==> config.mk <==
export PLATFORM = asap7
export DESIGN_NAME = array_serializer
export DESIGN_NICKNAME = d
export VERILOG_FILES = /design/src/rtl/array_serializer.sv
export SDC_FILE = /design/constraint.sdc
export NUM_CORES = 1
export LEC_CHECK = 0
export BUFFER_PORTS_ARGS = -buffer_cell BUFx2_ASAP7_75t_R
export CAP_MARGIN = 20
export CORE_AREA = 1 1 5.1 5.3
export CORNER = TC
export DETAILED_ROUTE_END_ITERATION = 7
export DIE_AREA = 0 0 6.1 6.3
export GPL_TIMING_DRIVEN = 0
export PLACE_DENSITY = 0.81
export SYNTH_ARGS = -nofsm -noshare
export SYNTH_HDL_FRONTEND = slang
export SYNTH_SLANG_ARGS = --single-unit
==> constraint.sdc <==
# times in ps, capacitances in fF
create_clock -name i_clk -period 220 [get_ports i_clk]
set_input_delay 33 -clock i_clk [delete_from_list [all_inputs] [get_ports i_clk]]
set_output_delay 33 -clock i_clk [all_outputs]
set_load 1 [all_outputs]
==> src/rtl/array_serializer.sv <==
// rtl/array_serializer.sv - serializes a packed N x W array into W-bit beats, MSB element first.
// Optional macro ARRAY_SERIALIZER_PARITY_EN adds o_parity (XOR of o_data bits).
module array_serializer #(
  parameter int N = 3,
  parameter int W = 2,
  localparam int IW = (N > 1) ? $clog2(N) : 1
) (
  input  logic                  i_clk,
  input  logic                  i_rst,
  input  logic                  i_valid,
  input  logic [N-1:0][W-1:0]   i_data,
  output logic                  i_ready,
  output logic                  o_valid,
  output logic [W-1:0]          o_data,
  output logic [IW-1:0]         o_index,
  output logic                  o_last,
`ifdef ARRAY_SERIALIZER_PARITY_EN
  output logic                  o_parity,
`endif
  input  logic                  o_ready
);

  typedef enum logic {IDLE, SEND} state_t;

  state_t              state_q;
  logic [N-1:0][W-1:0] buf_q;
  logic [IW-1:0]       idx_q;

  logic send;
  logic last_idx;
  logic xfer;
  logic capture;

  assign send     = (state_q == SEND);
  assign last_idx = (idx_q == '0);
  assign xfer     = send && o_ready;
  // A new array may land on the final-beat transfer so back-to-back arrays have no bubble.
  assign i_ready  = !send || (last_idx && o_ready);
  assign capture  = i_valid && i_ready;

  always_ff @(posedge i_clk or negedge i_rst) begin
    if (!i_rst) begin
      state_q <= IDLE;
      buf_q   <= '0;
      idx_q   <= '0;
    end else if (capture) begin
      state_q <= SEND;
      buf_q   <= i_data;
      idx_q   <= IW'(N - 1);
    end else if (xfer) begin
      if (last_idx) begin
        state_q <= IDLE;
      end else begin
        idx_q <= idx_q - IW'(1);
      end
    end
  end

  assign o_valid = send;
  assign o_data  = send ? buf_q[idx_q] : '0;
  assign o_index = send ? idx_q : '0;
  assign o_last  = send && last_idx;

`ifdef ARRAY_SERIALIZER_PARITY_EN
  assign o_parity = ^o_data;
`endif

endmodule
==> results.py <==
metrics = {
    "timing": {
        "min_period_ps": 243,
        "fmax_mhz": 4110,
        "setup_slack_ps": -23.5,
        "portion_of_the_clock_cycle_consumed_by_the_worst_path_in_the_final_layout_pct": 111,
        "final_hold_violations": 0,
        "tightestPinTransition_ps": 52.9,
        "timing.max_slew.rel_slack_pct": 83.5,
        "worst_skew_ps": 1.40,
        "whs_ps": 4.71,
        "setup_repair_after_global_routing_missed_its_margin": "yes",
        "setup-violations-final": 3,
        "drv_slew": 0,
    },
    "worst_hold_path": {
        "holdCritPathClass": "input pin to async pin",
    },
    "logic_synthesis": {
        "warnings_synthesis": 1,
        "post-synth-top-area-fraction_pct": 42.5,
        "synth_top_cells_by_count": "DFFASRHQNx1_ASAP7_75t_R, INVx1_ASAP7_75t_R, AO21x2_ASAP7_75t_R, AOI21x1_ASAP7_75t_R",
        "ys_dominant_reg_cell": "DFFASRHQNx1_ASAP7_75t_R",
        "flop_and_latch_count_out_of_synthesis": 9,
        "ys_seq_area_share_pct": 42.5,
        "synth_area_per_cell_sq_um": 0.141,
        "postSynth.asyncResetShare_pct": 100,
        "synthDominantAreaCellType": "DFFASRHQNx1_ASAP7_75t_R",
        "syn_inst": 57,
        "syn-cell-area_sq_um": 8.03,
        "ys_top_cells_by_area": "DFFASRHQNx1_ASAP7_75t_R, AOI21x1_ASAP7_75t_R, AO21x2_ASAP7_75t_R",
        "post_synth_num_cell_types": 19,
    },
    "worst_setup_path": {
        "reg2reg_slack_ps": 16,
        "critical_path_cell_with_the_highest_stage_delay": "DFFASRHQNx1_ASAP7_75t_R",
        "arrival_ps": 210,
        "critical_path.n_buffers_inverters": 2,
        "critical_path.endpoint_type": "output pin",
        "path_delay_family": "flip-flops",
        "r2r_cells": 6,
        "cp_cell_sequence": "BUFx6f, NAND2x1, OA211x2, OA21x2, BUFx3",
        "largest_incremental_delay_on_the_critical_path_ps": 63,
        "setup.worst_path.start_class": "register",
        "timing.critical_path.fanout_max": 6,
        "reg2reg_to": "buf_q[2]",
        "required_time_worst_endpoint_ps": 187,
        "timing.rr.start": "idx_q[1]",
        "worst-setup-path-type": "register to output pin",
    },
    "cts": {
        "cts-root-to-sink-buffers": 2,
        "number_of_clock_sinks_seen_by_cts": 9,
        "path_clk_slew_ps": 18,
        "ctsRootBufferMaster": "BUFx2_ASAP7_75t_R",
        "cts_tree": "built",
        "cts.htree.levels": 1,
        "inserted_clock_buffers": 3,
        "clkLatencyLatePin_ps": 38,
    },
    "detailed_routing": {
        "avgRoutedWirePerCell_microns": 1.08,
        "via_count": 567,
        "wirelength_microns": 129,
        "drc": 0,
        "vias_per_cell": 4.73,
        "dr.first_iter.drc_count": 4,
        "first_pass_iters": 2,
        "antenna_violating_nets_post_route": 0,
    },
    "cells_and_area": {
        "fillerInstances": 95,
        "post-route-util_pct": 68.0,
        "antenna_cells": 0,
        "seqCellArea_sq_um": 3.41,
        "design.final.nets": 101,
        "drive_above_1_share_pct": 50.0,
        "multiInputGateArea_sq_um": 3.48,
        "area.growth.synth_to_final_pct": 38.8,
    },
    "global_routing": {
        "maximum_number_of_pins_on_one_net_before_global_route_repair": 11,
        "grtUsageTotal_pct": 4.98,
        "first_global_vias": 580,
        "grt_pass1_wl_microns": 238,
        "overflow": 0,
    },
    "placement": {
        "hpwl_microns": 102,
        "weighted_congestion_reported_at_the_end_of_routability_driven_placement": 0.480,
        "port_buffers": 15,
    },
    "die": {
        "core_area_sq_um": 16.4,
        "floorplan.die_area_sq_um": 38.4,
        "site_row_count": 15,
        "fp.dieW_microns": 6.10,
        "die_y_microns": 6.30,
        "start_util_pct": 49.0,
        "design.portCount": 17,
    },
    "status": {
        "outcome": "complete, but fails checks",
        "violations": "setup timing",
    },
    "power": {
        "worst_ir_drop_vdd_mv": 8.50,
        "power_leakage_nw": 7.80,
        "p_per_area_nw_per_um2": 29900,
    },
    "run": {
        "cap_viol_max_count": 0,
    },
}
[per-layer routing]
metal,wire length (microns),global-route usage (%),vias up,share of wire (%)
M1,-,-,241,-
M2,45,9.69,285,35
M6,0,0,0,0
M5,6,2.94,0,4.7
M7,0,0,-,0
M4,16,2.64,9,12
M3,60,9.36,32,47
[cell type report]
type,instances,area share (%)
tie cells,9,3.53
clock buffers,4,2.61
well taps,30,7.84
repair buffers,22,15.9
inverters,9,3.66
multi-input cells,33,31.2
flip-flops and latches,9,30.6
plain buffers,4,4.58
[worst max path at each step]
stage | from | end | slack, ps | cells after the start
after floorplan | idx_q[1] | o_data[1] | 25 | 4
after global placement | idx_q[1] | o_data[1] | 3 | 5
after detailed placement | idx_q[1] | o_data[1] | 2 | 5
after CTS | idx_q[1] | o_data[1] | -26 | 5
after global routing | idx_q[1] | o_data[1] | -29 | 5
final | idx_q[1] | o_data[1] | -23 | 5
[per-stage QoR]
stage,TNS (ps),instances,area [sq um],worst slack [ps],power (mW)
4_1_cts,-51.6,120,11.1,-25.9,0.335
5_1_grt,-66.0,120,11.2,-29.0,0.348
6_report,-48.1,120,11.2,-23.5,0.334
3_5_place_dp,0,110,10.4,2.31,0.279
2_1_floorplan,0,65,8.38,25.3,0.241
3_3_place_gp,0,110,10.4,2.94,0.277
[report_power, final]
group | leakage [nW] | internal [mW] | switching [mW] | total [mW]
sequential | 1.58 | 0.0803 | 0.0169 | 0.0972
combinational | 5.95 | 0.122 | 0.0802 | 0.202
clock | 0.273 | 0.0183 | 0.0162 | 0.0345
total | 7.80 | 0.220 | 0.113 | 0.334
[what timing repair did]
item / 4_1_cts / 5_1_grt
gates cloned: 0 / 0
endpoints found under the hold margin: 9 / 0
gates resized for setup: 4 / 1
pin swaps: 3 / 2
endpoints found under the setup margin: 4 / 4
setup buffers: 6 / 0
hold buffers: 1 / 0
[flip-flops by register name, indices dropped and copies added (netlist names)]
register and count:
o_valid 1, buf_q 6, idx_q 2
[placed cells by master (no fill, tap or decap), drive strengths merged]
cell type  count
BUF           30
DFFASRHQN      9
TIEHI          9
INV            9
AO21           9
AOI21          6
NAND2          3
AND3           3
AND2           3
OA211          2
OA21           2
NOR2           2
AO31           1
OR4            1
OAI21          1
[cells by family (layout without fill, tap and decap cells)]
kind of cell	count (synthesis)	in the layout	share of synthesized area, %
DFF	9	9	42.5
and+or+nand+nor	12	12	14.0
buffers and inverters	14	39	13.6
AOI/OAI and AO/OA	21	21	29.4
other	1	9	0.544
Note: power is estimated with default switching activity, not from simulation.
